===== config.mk =====
export PLATFORM = ihp-sg13g2
export DESIGN_NAME = mem_access_rmw
export DESIGN_NICKNAME = d
export VERILOG_FILES = /design/src/rtl/mem_access_rmw.sv
export SDC_FILE = /design/constraint.sdc
export NUM_CORES = 1
export LEC_CHECK = 0
export ABC_AREA = 1
export BUFFER_PORTS_ARGS = -buffer_cell sg13g2_buf_2
export CAP_MARGIN = 20
export CORE_UTILIZATION = 45
export CTS_BUF_LIST = sg13g2_buf_4 sg13g2_buf_8 sg13g2_buf_16
export DETAILED_ROUTE_END_ITERATION = 10
export GPL_ROUTABILITY_DRIVEN = 0
export PLACE_DENSITY = 0.76
export SLEW_MARGIN = 20
export SYNTH_ARGS = -nofsm -noshare
export SYNTH_HDL_FRONTEND = slang
export SYNTH_SLANG_ARGS = --single-unit

===== constraint.sdc =====
create_clock -name clk -period 1.4 [get_ports clk]
set_input_delay 0.14 -clock clk [delete_from_list [all_inputs] [get_ports clk]]
set_output_delay 0.14 -clock clk [all_outputs]
set_load 0.005 [all_outputs]

===== src/rtl/mem_access_rmw.sv =====
// MEM-stage data-memory access: single-cycle word stores, two-cycle read-modify-write for
// sb/sh, and load return with lane alignment and sign/zero extension.
module mem_access_rmw #(
    parameter int unsigned RAM_AW = 10
) (
    input  logic              clk,
    input  logic              reset_n,
    input  logic              ex_mem_memRead,
    input  logic              ex_mem_memWrite,
    input  logic [1:0]        ex_mem_maskMode,
    input  logic              ex_mem_sext,
    input  logic [31:0]       ex_mem_addr,
    input  logic [31:0]       ex_mem_wdata,
    output logic [RAM_AW-1:0] ram_addr,
    output logic              ram_re,
    output logic              ram_we,
    output logic [31:0]       ram_wdata,
    input  logic [31:0]       ram_rdata,
    output logic              mem_busy,
    output logic              ld_valid,
    output logic [31:0]       mem_rdata,
    output logic              misalign
);

    typedef enum logic [0:0] {StIdle, StMerge} state_e;

    state_e            r_state;
    logic [RAM_AW-1:0] r_st_addr;
    logic [1:0]        r_st_off;
    logic              r_st_half;
    logic [15:0]       r_st_data;
    logic              r_ld_valid;
    logic [1:0]        r_ld_off;
    logic [1:0]        r_ld_mode;
    logic              r_ld_sext;
    logic              r_misalign;

    logic              w_req;
    logic              w_store;
    logic              w_sub_word;
    logic              w_misal;
    logic [RAM_AW-1:0] w_word_addr;
    logic [31:0]       w_merged;
    logic [7:0]        w_ld_byte;
    logic [15:0]       w_ld_half;
    logic              w_unused_addr;

    assign w_unused_addr = ^ex_mem_addr[31:RAM_AW+2];

    assign w_req       = ex_mem_memRead | ex_mem_memWrite;
    assign w_store     = ex_mem_memWrite;
    assign w_sub_word  = ~ex_mem_maskMode[1];
    assign w_word_addr = ex_mem_addr[RAM_AW+1:2];

    // Mode 3 is reserved and handled exactly like a word access.
    always_comb begin
        w_misal = 1'b0;
        unique case (ex_mem_maskMode)
            2'd0:    w_misal = 1'b0;
            2'd1:    w_misal = ex_mem_addr[0];
            default: w_misal = (ex_mem_addr[1:0] != 2'b00);
        endcase
    end

    always_comb begin
        w_merged = ram_rdata;
        if (r_st_half) begin
            if (r_st_off[1]) begin
                w_merged[31:16] = r_st_data;
            end else begin
                w_merged[15:0] = r_st_data;
            end
        end else begin
            unique case (r_st_off)
                2'd0: w_merged[7:0]   = r_st_data[7:0];
                2'd1: w_merged[15:8]  = r_st_data[7:0];
                2'd2: w_merged[23:16] = r_st_data[7:0];
                2'd3: w_merged[31:24] = r_st_data[7:0];
                default: w_merged = ram_rdata;
            endcase
        end
    end

    // RAM strobes are gated by reset_n so nothing reaches the RAM while reset is held.
    always_comb begin
        ram_addr  = w_word_addr;
        ram_wdata = ex_mem_wdata;
        ram_re    = 1'b0;
        ram_we    = 1'b0;
        mem_busy  = 1'b0;
        if (r_state == StMerge) begin
            ram_addr  = r_st_addr;
            ram_wdata = w_merged;
            ram_we    = reset_n;
            mem_busy  = reset_n;
        end else if (reset_n && w_req && !w_misal) begin
            if (w_store) begin
                if (w_sub_word) begin
                    ram_re   = 1'b1;
                    mem_busy = 1'b1;
                end else begin
                    ram_we = 1'b1;
                end
            end else begin
                ram_re = 1'b1;
            end
        end
    end

    always_ff @(posedge clk) begin
        if (!reset_n) begin
            r_state    <= StIdle;
            r_st_addr  <= '0;
            r_st_off   <= 2'b00;
            r_st_half  <= 1'b0;
            r_st_data  <= 16'h0;
            r_ld_valid <= 1'b0;
            r_ld_off   <= 2'b00;
            r_ld_mode  <= 2'b00;
            r_ld_sext  <= 1'b0;
            r_misalign <= 1'b0;
        end else begin
            r_ld_valid <= 1'b0;
            r_misalign <= 1'b0;
            unique case (r_state)
                StIdle: begin
                    if (w_req) begin
                        if (w_misal) begin
                            r_misalign <= 1'b1;
                        end else if (w_store) begin
                            if (w_sub_word) begin
                                r_st_addr <= w_word_addr;
                                r_st_off  <= ex_mem_addr[1:0];
                                r_st_half <= ex_mem_maskMode[0];
                                r_st_data <= ex_mem_wdata[15:0];
                                r_state   <= StMerge;
                            end
                        end else begin
                            r_ld_valid <= 1'b1;
                            r_ld_off   <= ex_mem_addr[1:0];
                            r_ld_mode  <= ex_mem_maskMode;
                            r_ld_sext  <= ex_mem_sext;
                        end
                    end
                end
                StMerge: r_state <= StIdle;
                default: r_state <= StIdle;
            endcase
        end
    end

    // Extraction uses only the latched load fields, so a store issued the next cycle is harmless.
    always_comb begin
        unique case (r_ld_off)
            2'd0:    w_ld_byte = ram_rdata[7:0];
            2'd1:    w_ld_byte = ram_rdata[15:8];
            2'd2:    w_ld_byte = ram_rdata[23:16];
            2'd3:    w_ld_byte = ram_rdata[31:24];
            default: w_ld_byte = ram_rdata[7:0];
        endcase
        w_ld_half = r_ld_off[1] ? ram_rdata[31:16] : ram_rdata[15:0];
    end

    always_comb begin
        mem_rdata = 32'h0;
        if (r_ld_valid) begin
            unique case (r_ld_mode)
                2'd0:    mem_rdata = {{24{r_ld_sext & w_ld_byte[7]}}, w_ld_byte};
                2'd1:    mem_rdata = {{16{r_ld_sext & w_ld_half[15]}}, w_ld_half};
                default: mem_rdata = ram_rdata;
            endcase
        end
    end

    assign ld_valid = r_ld_valid;
    assign misalign = r_misalign;

endmodule


### Word level (Yosys, flattened, before mapping)

Index checks and enable logic that the tools add are counted.

| cells by class | value |
|---|---|
| add/sub/neg operators | 0 |
| $mul | 0 |
| div/mod/pow operators | 0 |
| order comparisons | 0 |
| eq/ne operators | 8 |
| shift operators | 0 |
| multiplexer cells | 30 |
| bitwise gates (word level) | 9 |
| reductions and logical operators | 12 |

Operators with widths:

| kind | count |
|---|---|
| $mux W32 | 3 |
| $pmux W32 S2 | 1 |
| $mux W16 | 3 |
| $mux W8 | 4 |
| $pmux W8 S4 | 1 |
| $mux W1 | 15 |
| $mux W10 | 1 |
| $eq A2 B1 Y1 const B | 4 |
| $eq A2 B2 Y1 const B | 4 |
| $logic_not A2 Y1 | 4 |
| $not A1 Y1 | 6 |
| $reduce_and A5 Y1 | 1 |
| $pmux W1 S2 | 2 |
| $reduce_and A4 Y1 | 1 |
| $reduce_or A4 Y1 | 1 |
| $reduce_or A3 Y1 | 1 |
| $and A1 B1 Y1 | 2 |
| $logic_and A1 B1 Y1 | 2 |
| $reduce_bool A2 Y1 | 1 |
| $logic_not A1 Y1 | 1 |
| $or A1 B1 Y1 | 1 |

| storage, ports and cells | value |
|---|---|
| bits in registers | 37 |
| latch bits | 0 |
| memory bits (writable) | 0 |
| bits in read-only memories | 0 |
| input port bits | 103 |
| output and inout port bits | 79 |
| word-level logic and storage cells | 69 |
| memories kept | 0 |

### Logic depth before layout (Yosys ltp)

Gate-level depths: netlist (run 1).

| depth | value |
|---|---|
| word-level depth | 6 |
| depth in mapped cells | 9 |

### Worst setup path before layout (run 1)

OpenSTA, ideal clock, no wires.

| timing path | value |
|---|---|
| path type | register to output |
| start point | register r_ld_mode[1] |
| end point | output mem_rdata[21] |
| data arrival time | 0.887 ns |
| required time | 1.260 ns |
| setup slack | 0.373 ns |
| cell stages (with the launch flop) | 8 |
| path buffers | 2 |
| cell sequence | dfrbpq_1 -> buf_16 -> nor3_2 -> nand2_2 -> nand3_1 -> nand2_2 -> buf_8 -> a21oi_2 |

| on the way | value |
|---|---|
| cells in the longest elaborated chain, start to end | 3 |
| elaborated cells between the ends (all ways) | 4 |
| those cells by class | eq/ne: 1; mux: 2; reduce/logical: 1 |

RTL lines:

| element | line | RTL |
|---|---|---|
| start: declaration | 34 | `logic [1:0] r_ld_mode;` |
| start signal: assignment | 141 | `r_ld_mode <= ex_mem_maskMode;` |
| $eq A2 B1 Y1 or $logic_not A2 Y1 (tied branches) | 167 | `unique case (r_ld_mode)` |
| $pmux W32 S2 * | 167 |  |
| $mux W32 * | 166 | `if (r_ld_valid) begin` |
| end: declaration | 21 | `output logic [31:0] mem_rdata,` |

Every way passes the cells marked *; elsewhere a longest branch is shown, timed or not.

### Worst setup path after layout (run 1)

| timing path | value |
|---|---|
| start point | register r_ld_off[1] |
| end point | output mem_rdata[0] |

| on the way | value |
|---|---|
| cells in the longest elaborated chain, start to end | 4 |
| elaborated cells between the ends (all ways) | 8 |
| those cells by class | eq/ne: 3; mux: 4; reduce/logical: 1 |

RTL lines:

| element | line | RTL |
|---|---|---|
| start: declaration | 33 | `logic [1:0] r_ld_off;` |
| start signal: assignment | 140 | `r_ld_off <= ex_mem_addr[1:0];` |
| $eq A2 B2 Y1, or another cell as far along | 154 | `unique case (r_ld_off)` |
| $pmux W8 S4 | 154 |  |
| $pmux W32 S2 * | 167 |  |
| $mux W32 * | 166 |  |

Marks and branches as above.

==> results.md, run 1 <==
- Status: completed
- Max cap viols: 0
- Slowest cell on crit path: dfrbpq_2
- Total Routed Length: 20400 µm
- Hold_sp: ex_mem_memWrite
- Post-DP HPWL: 16900 µm
- Fillers: 826
- Pwr Total: 2720 µW
- Post-synthesis sequential area ratio: 0.277
- Final setup fails: 0
- Hold-fix buffers, CTS: 0
- Non-Filler Instances: 827
- Leak Pwr: 0.378 µW
- Path depth of the worst reg2reg path: 6
- Die Y: 156 µm
- Max frequency: 767 MHz
- Setup_tns: 0 ns
- Cells after Synth: 591
- Simple-Gate Fraction of Synth Area: 0.183
- Most used cell, CP: a21oi_1
- Nets: 929
- Max-fanout violation count: 0
- Max incr delay on CP: 0.24 ns
- Critical Path RT: 1.26 ns
- Vias/cell: 5.99
- RSZ-0062 raised after global routing: false
- CTS sink count: 37
- Placed Instance Area: 8380 µm²
- CTS tree: built
- Initial antenna violation count: 0
- Register bit total from synthesis: 37
- Slew headroom: 0.860
- Avg Inst Size Synth: 11.1 µm²
- Tapcell Cnt: 0
- Maximum VDD drop: 5.44 mV
- WP buf/inv: 2
- Mux contribution to synthesized area: 0
- Number of global-route vias before repair: 4671
- DRT iter0 DRCs: 378
- Min setup slack post-route: 0.0965 ns
- Root Buffer: buf_4
- YS warnings: 1
- Slew @ Worst Pin: 0.352 ns
- Die ar.: 24200 µm²
- Kind of critical path: flop to primary output
- Worst hold path depth: 2
- Critical path startpoint category: flop
- Global route overflow: 0
- Clock skew: 0.00859 ns
- Cts bufs inserted: 9
- Post-Layout Inst Area: 8640 µm²
- Ant diodes: 0
- DP Worst Slack: 0.179 ns
- Remaining DRCs: 0
- Nature of the critical path endpoint: primary output
- Clock transition at path regs: 0.04 ns
- Crit Path Max Fanout: 8
- Share of cells above drive strength 1: 0.276
- Placed Cells: 815
- Post-layout minimum cycle time: 1.30 ns
- Worst R2R Start: r_state
- Largest family of logic cells by synthesized area: compound AO/OA/AOI/OAI gates
- XOR/XNOR Fraction of Synth Area: 0
- Critical Path AT: 1.16 ns
- Synth-to-Final Area Change: 32.0%
- FP Rows: 31
- Worst skew pair latency: 0.23 ns
- Maximum buffer depth of the clock tree: 2
- # IOs: 182
- Critical path cell sequence: buf_1 > nor2_1 > a21oi_1 > a22oi_1 > a21oi_1 > buf_2
- Reg area: 1820 µm²
- Initial Util: 0.466
- Die width: 156 µm
- Drt wl/cell: 24.6 µm
- Area of the multi-input gates: 3930 µm²
- H-tree lvl count: 3
- Via Count: 4957
- Port Buf Inserts: 161
- First-pass GRT wire length: 30800 µm
- Critical Path Stages: 6
- GRT Overall Usage: 0.110
- Tcrit/Tclk final: 0.931
- Post-synthesis compound-gate area fraction: 0.414
- Final Hold Viols: 0
- Antenna Nets Post-Route: 0
- Crit path from: r_ld_off[1]
- Post-Syn Area: 6550 µm²
- Largest net degree at the start of global routing: 9
- Hold Crit Class: input pin to flop
- Core area: 14100 µm²
- Crit path max-delay family: compound AO/OA/AOI/OAI gates
- Max-slew violations: 0
- Pwr Density: 315 nW/µm²
- 1st-pass router iterations: 5
- Post-synthesis cell type count: 24
==> layout by cell type (no fill, tap or decap), types with 11 or more instances in the layout <==
master | synthesis | layout
a21oi_1 | 138 | 137
a21oi_2 | 10 | 11
a22oi_1 | 40 | 40
buf_1 | 40 | 52
buf_2 | 4 | 179
buf_4 | 4 | 16
dfrbpq_1 | 37 | 32
inv_1 | 62 | 63
nand2_1 | 68 | 67
nor2_1 | 50 | 49
o21ai_1 | 97 | 97
tiehi | 1 | 37
==> report_power, final <==
group	total, µW	switching (µW)	internal, µW
Combinational	683	411	271
Clock	512	270	242
Sequential	1530	26.0	1500
==> per-layer routing <==
metal   GRT usage  routed length, µm  up-vias
Metal2      0.273               9830     2214
Metal3      0.175               9120      255
Metal1          -                  -     2482
Metal4    0.00566               1380        6
Metal5          0                 57        -
==> state kept, by name, summed over array words and instances, names as in the netlist <==
register and flops:
r_ld_mode 2, r_st_addr 10, r_st_data 16, r_ld_sext 1, r_st_off 2, r_st_half 1
r_state 1, misalign 1, r_ld_off 2, ld_valid 1
==> cell families after synthesis <==
family                 after synthesis
flip-flops                          37
AND/OR/NAND/NOR                    153
buffers and inverters              115
AO/OA/AOI/OAI                      285
other                                1
==> cell usage after synthesis <==
library cell	instances	area, µm²
buf_2	4	36.3
a22oi_1	40	434
dfrbpq_1	37	1810
nand2_2	3	32.7
buf_1	40	290
inv_4	1	10.9
nor2_2	4	43.5
a21oi_2	10	145
nand2_1	68	494
a21oi_1	138	1250
inv_1	62	337
buf_16	1	45.4
nand3_1	7	63.5
nor2_1	50	363
inv_2	2	14.5
buf_8	1	23.6
nor3_1	9	81.6
o21ai_1	97	880
nor3_2	2	32.7
or2_1	7	63.5
buf_4	4	58.1
tiehi	1	7.26
nand2b_1	1	9.07
nor2b_1	2	18.1
==> repair_timing <==
| action | CTS | global route |
|---|---|---|
| cloned | 0 | 0 |
| endpoints found under the setup margin | 39 | 60 |
| setup buffers | 0 | 0 |
| pin swaps | 1 | 1 |
| gates resized for setup | 8 | 33 |
==> worst reg2reg max path, stage delays in order (launching register included) <==
cell      delay [ns]
dfrbpq_1        0.22
inv_2           0.07
nand3_1         0.18
buf_1           0.17
buf_1           0.18
o21ai_1         0.12
a21oi_1         0.05
==> per-stage QoR <==
stage | utilization | hold WS, ns
floorplan | - | 0.254
global placement | 0.596 | 0.288
detailed placement | 0.596 | 0.289
CTS | 0.608 | 0.0664
global route | 0.615 | 0.0649
finish | 0.615 | 0.0809
==> final cells by class <==
type,instances,area share
tie,37,0.0311
inverter,65,0.0428
sequential,37,0.211
clock inverter,3,0.00189
timing repair buffer,238,0.243
multi-input combinational,438,0.455
clock buffer,9,0.0151
==> worst paths after layout <==
check | endpoint | slack, ns
worst max-delay path | mem_rdata[0] | 0.1
worst min register to register | r_st_addr[9] | 0.30
worst max register to register | r_st_data[3] | 0.28
worst min-delay path | ld_valid | 0.08
Power figures use the tool's default switching activity.
==> run 2: changes to the inputs <==
--- a/config.mk
+++ b/config.mk
@@ -12,7 +12,7 @@
 export CTS_BUF_LIST = sg13g2_buf_4 sg13g2_buf_8 sg13g2_buf_16
 export DETAILED_ROUTE_END_ITERATION = 10
 export GPL_ROUTABILITY_DRIVEN = 0
-export PLACE_DENSITY = 0.76
+export PLACE_DENSITY = 0.86
 export SLEW_MARGIN = 20
 export SYNTH_ARGS = -nofsm -noshare
 export SYNTH_HDL_FRONTEND = slang
==> constraint.sdc (replaced) <==
create_clock -name clk -period 1.5 [get_ports clk]
set_input_delay 0.15 -clock clk [delete_from_list [all_inputs] [get_ports clk]]
set_output_delay 0.15 -clock clk [all_outputs]
set_load 0.005 [all_outputs]
==> results.md, run 2 (synthesized netlist as in run 1, its figures left out) <==
- Most used cell, CP: buf_1
- Remaining DRCs: 0
- Max cap viols: 0
- Die Y: 156 µm
- Die ar.: 24200 µm²
- Initial Util: 0.466
- Slew headroom: 0.852
- Worst R2R Start: r_state
- Slew @ Worst Pin: 0.371 ns
- Reg2Reg Setup Slack: 0.39 ns
- H-tree lvl count: 3
- Synth-to-Final Area Change: 31.2%
- Cts bufs inserted: 9
- Reg-to-Reg End: r_st_data[9]
- Maximum VDD drop: 5.10 mV
- Die width: 156 µm
- Crit path from: r_ld_off[1]
- GRT Overall Usage: 0.110
- 1st-pass router iterations: 5
- Pint: 1880 µW
- Critical Path Stages: 8
- Total Routed Length: 20500 µm
- Max-slew violations: 0
- Comb power frac: 0.251
- Via Count: 4959
- Fillers: 828
- DRT iter0 DRCs: 528
- Core area: 14100 µm²
- Global route overflow: 0
- Post-Layout Inst Area: 8590 µm²
- Path depth of the worst reg2reg path: 6
- P_sw: 655 µW
- Critical Path RT: 1.35 ns
- Post-DP HPWL: 17100 µm
- CTS sink count: 37
- # IOs: 182
- Clock skew: 0.00711 ns
- Port Buf Inserts: 161
- RSZ-0062 raised after global routing: false
- Initial antenna violation count: 0
- WP buf/inv: 4
- Hold_sp: ex_mem_memWrite
- Placed Cells: 815
- Root Buffer: buf_4
- Kind of critical path: flop to primary output
- Max reg flops: 16
- Max-fanout violation count: 0
- Nets: 931
- Non-Filler Instances: 829
- Critical Path AT: 1.29 ns
- Commonest cells after routing, fill and taps aside: buf_2 (179), a21oi_1 (138), o21ai_1 (97), nand2_1 (67), inv_1 (64)
- Largest Register: r_st_data
- Number of global-route vias before repair: 4594
- Share of cells above drive strength 1: 0.262
- Pwr Total: 2530 µW
- Clock transition at path regs: 0.05 ns
- Critical path startpoint category: flop
- Post-layout minimum cycle time: 1.44 ns
- Vias/cell: 5.98
- FP Rows: 31
- First-pass GRT wire length: 30500 µm
- CTS tree: built
- Leak Pwr: 0.378 µW
- Most common cell after layout, fill and taps aside: buf_2
- Ant diodes: 0
- Clk network pwr share: 0.186
- Nature of the critical path endpoint: primary output
- Tcrit/Tclk final: 0.957
- Crit Path Max Fanout: 8
- Final setup fails: 0
- Hold-fix buffers, CTS: 0
- Maximum buffer depth of the clock tree: 2
- Largest net degree at the start of global routing: 9
- Antenna Nets Post-Route: 0
- Status: completed
- Slowest cell on crit path: dfrbpq_2
- Max incr delay on CP: 0.23 ns
- CP endpoint: mem_rdata[5]
- Crit path max-delay family: buffers and inverters
- Sw Ratio: 0.258
- Tapcell Cnt: 0
- Seq pwr share: 0.563
- Critical path cell sequence: inv_4 > buf_1 > nor2_2 > buf_1 > a22oi_1 > or2_1 > a21oi_1 > buf_2
- Largest regs: r_st_data: 16 flops, r_st_addr: 10 flops
- Setup_tns: 0 ns
- Max frequency: 696 MHz
- Worst Hold Margin: 0.100 ns
- Drt wl/cell: 24.7 µm
- Placed Instance Area: 8380 µm²
- Final Hold Viols: 0
- Pwr Density: 295 nW/µm²
- Worst skew pair latency: 0.24 ns
- Hold Crit Class: input pin to flop
[run 2: final cells by class]
| type | count | area [µm²] | share of cell area |
|---|---|---|---|
| clock buffers | 9 | 131 | 0.0152 |
| clock inverters | 3 | 16.3 | 0.00190 |
| inverters | 65 | 368 | 0.0429 |
| multi-input cells | 438 | 3920 | 0.456 |
| flip-flops and latches | 37 | 1820 | 0.212 |
| tie cells | 37 | 269 | 0.0312 |
| repair buffers | 240 | 2070 | 0.241 |
[run 2: per-layer routing]
layer / routed length, µm / global-route usage
Metal5: 34 / 0
Metal4: 1460 / 0.00207
Metal2: 10100 / 0.283
Metal3: 8930 / 0.167
[run 2: worst register-to-register path, stage delays in order (launching register included)]
cell	delay, ns
dfrbpq_2	0.23
inv_4	0.07
nand3_1	0.12
buf_1	0.19
buf_1	0.18
o21ai_1	0.13
a21oi_1	0.06
[run 2: power groups by stage]
| stage | Combinational (µW) | Clock [µW] | Sequential [µW] |
|---|---|---|---|
| floorplan | 343 | 0 | 1430 |
| global placement | 588 | 0 | 1440 |
| detailed placement | 615 | 0 | 1440 |
| CTS | 619 | 476 | 1420 |
| global route | 701 | 516 | 1430 |
| finish | 636 | 471 | 1430 |
[run 2: timing repair]
| action | 4_1_cts | 5_1_grt |
|---|---|---|
| pin swaps | 0 | 1 |
| resized for setup | 4 | 20 |
| endpoints found under the hold margin | 0 | 0 |
| setup buffers | 0 | 2 |
| setup endpoints to repair | 3 | 38 |
[run 2: through the flow]
stage / setup WS [ns] / util
after floorplan: 0.463 / -
after global placement: 0.251 / 0.596
after detailed placement: 0.241 / 0.596
after CTS: 0.0228 / 0.607
after global routing: 0.00320 / 0.611
final: 0.0639 / 0.611
[run 2: worst min path at each step]
stage | cells after the start | to | slack [ns]
2_1_floorplan | 2 | r_st_addr[0] | 0.26
3_3_place_gp | 2 | r_st_addr[9] | 0.28
5_1_grt | 3 | r_st_addr[3] | 0.08
3_5_place_dp | 2 | r_st_addr[9] | 0.29
6_report | 2 | ld_valid | 0.10
4_1_cts | 3 | r_st_addr[5] | 0.09
==> run 3: changes to the inputs <==
--- a/config.mk
+++ b/config.mk
@@ -8,11 +8,11 @@
 export ABC_AREA = 1
 export BUFFER_PORTS_ARGS = -buffer_cell sg13g2_buf_2
 export CAP_MARGIN = 20
-export CORE_UTILIZATION = 45
+export CORE_UTILIZATION = 55
 export CTS_BUF_LIST = sg13g2_buf_4 sg13g2_buf_8 sg13g2_buf_16
 export DETAILED_ROUTE_END_ITERATION = 10
 export GPL_ROUTABILITY_DRIVEN = 0
-export PLACE_DENSITY = 0.86
+export PLACE_DENSITY = 0.95
 export SLEW_MARGIN = 20
 export SYNTH_ARGS = -nofsm -noshare
 export SYNTH_HDL_FRONTEND = slang
==> results.md, run 3 (synthesized netlist as in run 1, its figures left out) <==
- Status: completed
- GRT Overall Usage: 0.127
- Largest regs: r_st_data: 16 flops, r_st_addr: 10 flops
- Slowest cell on crit path: dfrbpq_1
- Comb power frac: 0.250
- Vias/cell: 6.27
- Tcrit/Tclk final: 0.950
- Final Hold Viols: 0
- Largest Register: r_st_data
- Hold Crit Class: input pin to flop
- CTS tree: built
- Hold_sp: ex_mem_memWrite
- Total Routed Length: 20300 µm
- Commonest cells after routing, fill and taps aside: buf_2 (175), a21oi_1 (138), o21ai_1 (97), nand2_1 (67), inv_1 (64)
- Slew @ Worst Pin: 0.325 ns
- Max reg flops: 16
- Most common cell after layout, fill and taps aside: buf_2
- Tapcell Cnt: 0
- Max-fanout violation count: 0
- Kind of critical path: flop to primary output
- H-tree lvl count: 3
- First-pass GRT wire length: 30800 µm
- DRT iter0 DRCs: 492
- P_sw: 652 µW
- Final core occ: 0.744
- Final setup fails: 0
- Worst R2R Start: r_state
- Antenna Nets Post-Route: 0
- Clk network pwr share: 0.185
- FP Rows: 28
- DP Worst Slack: 0.199 ns
- Maximum VDD drop: 4.72 mV
- Max frequency: 701 MHz
- Initial Util: 0.570
- Largest net degree at the start of global routing: 9
- Cts bufs inserted: 9
- Global route overflow: 0
- Ant diodes: 0
- 1st-pass router iterations: 5
- Placed Instance Area: 8340 µm²
- Post-DP HPWL: 16700 µm
- Nature of the critical path endpoint: primary output
- Hold-fix buffers, CTS: 0
- Post-Layout Inst Area: 8550 µm²
- Remaining DRCs: 0
- CTS sink count: 37
- # IOs: 182
- Initial antenna violation count: 0
- Port Buf Inserts: 161
- Die ar.: 20800 µm²
- Die Y: 144 µm
- Pint: 1870 µW
- Root Buffer: buf_4
- Leak Pwr: 0.228 µW
- Worst skew pair latency: 0.22 ns
- Post-layout minimum cycle time: 1.43 ns
- Critical path cell sequence: inv_4 > buf_1 > nor2_2 > a22oi_1 > or2_1 > a21oi_1 > buf_2
- Seq pwr share: 0.566
- Critical Path RT: 1.35 ns
- Max cap viols: 0
- Drt wl/cell: 24.7 µm
- Die width: 144 µm
- Max-slew violations: 0
- Min setup slack post-route: 0.0744 ns
- Setup_tns: 0 ns
- Critical path startpoint category: flop
- Share of cells above drive strength 1: 0.259
- Sw Ratio: 0.258
- Slew headroom: 0.870
- Number of global-route vias before repair: 4593
- Pwr Density: 296 nW/µm²
- Nets: 924
- Crit Path Max Fanout: 8
- Fillers: 585
- RSZ-0062 raised after global routing: true
- Crit path from: r_ld_off[1]
- Via Count: 5153
- Maximum buffer depth of the clock tree: 2
- Clock skew: 0.00723 ns
- Max incr delay on CP: 0.29 ns
- Pwr Total: 2530 µW
- Clock transition at path regs: 0.04 ns
- Core area: 11500 µm²
- Critical Path AT: 1.28 ns
- Synth-to-Final Area Change: 30.5%
==> run 3: layout make-up <==
cell class / count / area, µm² / area share
clock buffer: 9 / 131 / 0.0153
inverter: 65 / 365 / 0.0427
multi-input combinational: 438 / 3930 / 0.460
sequential: 37 / 1810 / 0.212
tie: 37 / 269 / 0.0314
clock inverter: 3 / 16.3 / 0.00191
timing repair buffer: 233 / 2020 / 0.237
==> run 3: critical path: cells and delay by family, from the launching register on <==
family	cells	cell delay, ns
AO/OA/AOI/OAI	2	0.16
AND/OR/NAND/NOR	2	0.30
flip-flops	1	0.29
buffers and inverters	3	0.30
==> run 3: worst paths after layout <==
kind / slack, ns / cells past startpoint / endpoint
min: 0.09 / 2 / ld_valid
max reg2reg: 0.36 / 6 / r_st_addr[0]
min reg2reg: 0.30 / 2 / r_st_addr[9]
max: 0.07 / 7 / mem_rdata[5]
==> run 3: repair_timing <==
item | in CTS | in global routing
setup buffers | 0 | 1
gates cloned | 0 | 0
gates resized for setup | 4 | 15
endpoints found under the setup margin | 14 | 41
pin swaps | 0 | 1
==> run 3: stage by stage <==
stage               hold WS, ns  instances
finish                   0.0945        822
global route             0.0761        822
CTS                      0.0825        821
detailed placement        0.289        809
global placement          0.278        809
floorplan                 0.264        627
==> run 3: metal layers <==
metal   up-vias  part of all wire  wire length (µm)  global-route usage
Metal5        -            0.0024                48                   0
Metal3      373              0.42              8470               0.184
Metal1     2472                 -                 -                   -
Metal4        4              0.11              2170              0.0110
Metal2     2304              0.47              9650               0.335
==> run 3: power groups by stage <==
stage	combinational, µW	sequential [µW]	clock [µW]
4_1_cts	611	1430	470
3_3_place_gp	577	1440	0
6_report	631	1430	467
5_1_grt	692	1430	508
3_5_place_dp	606	1440	0
2_1_floorplan	343	1430	0
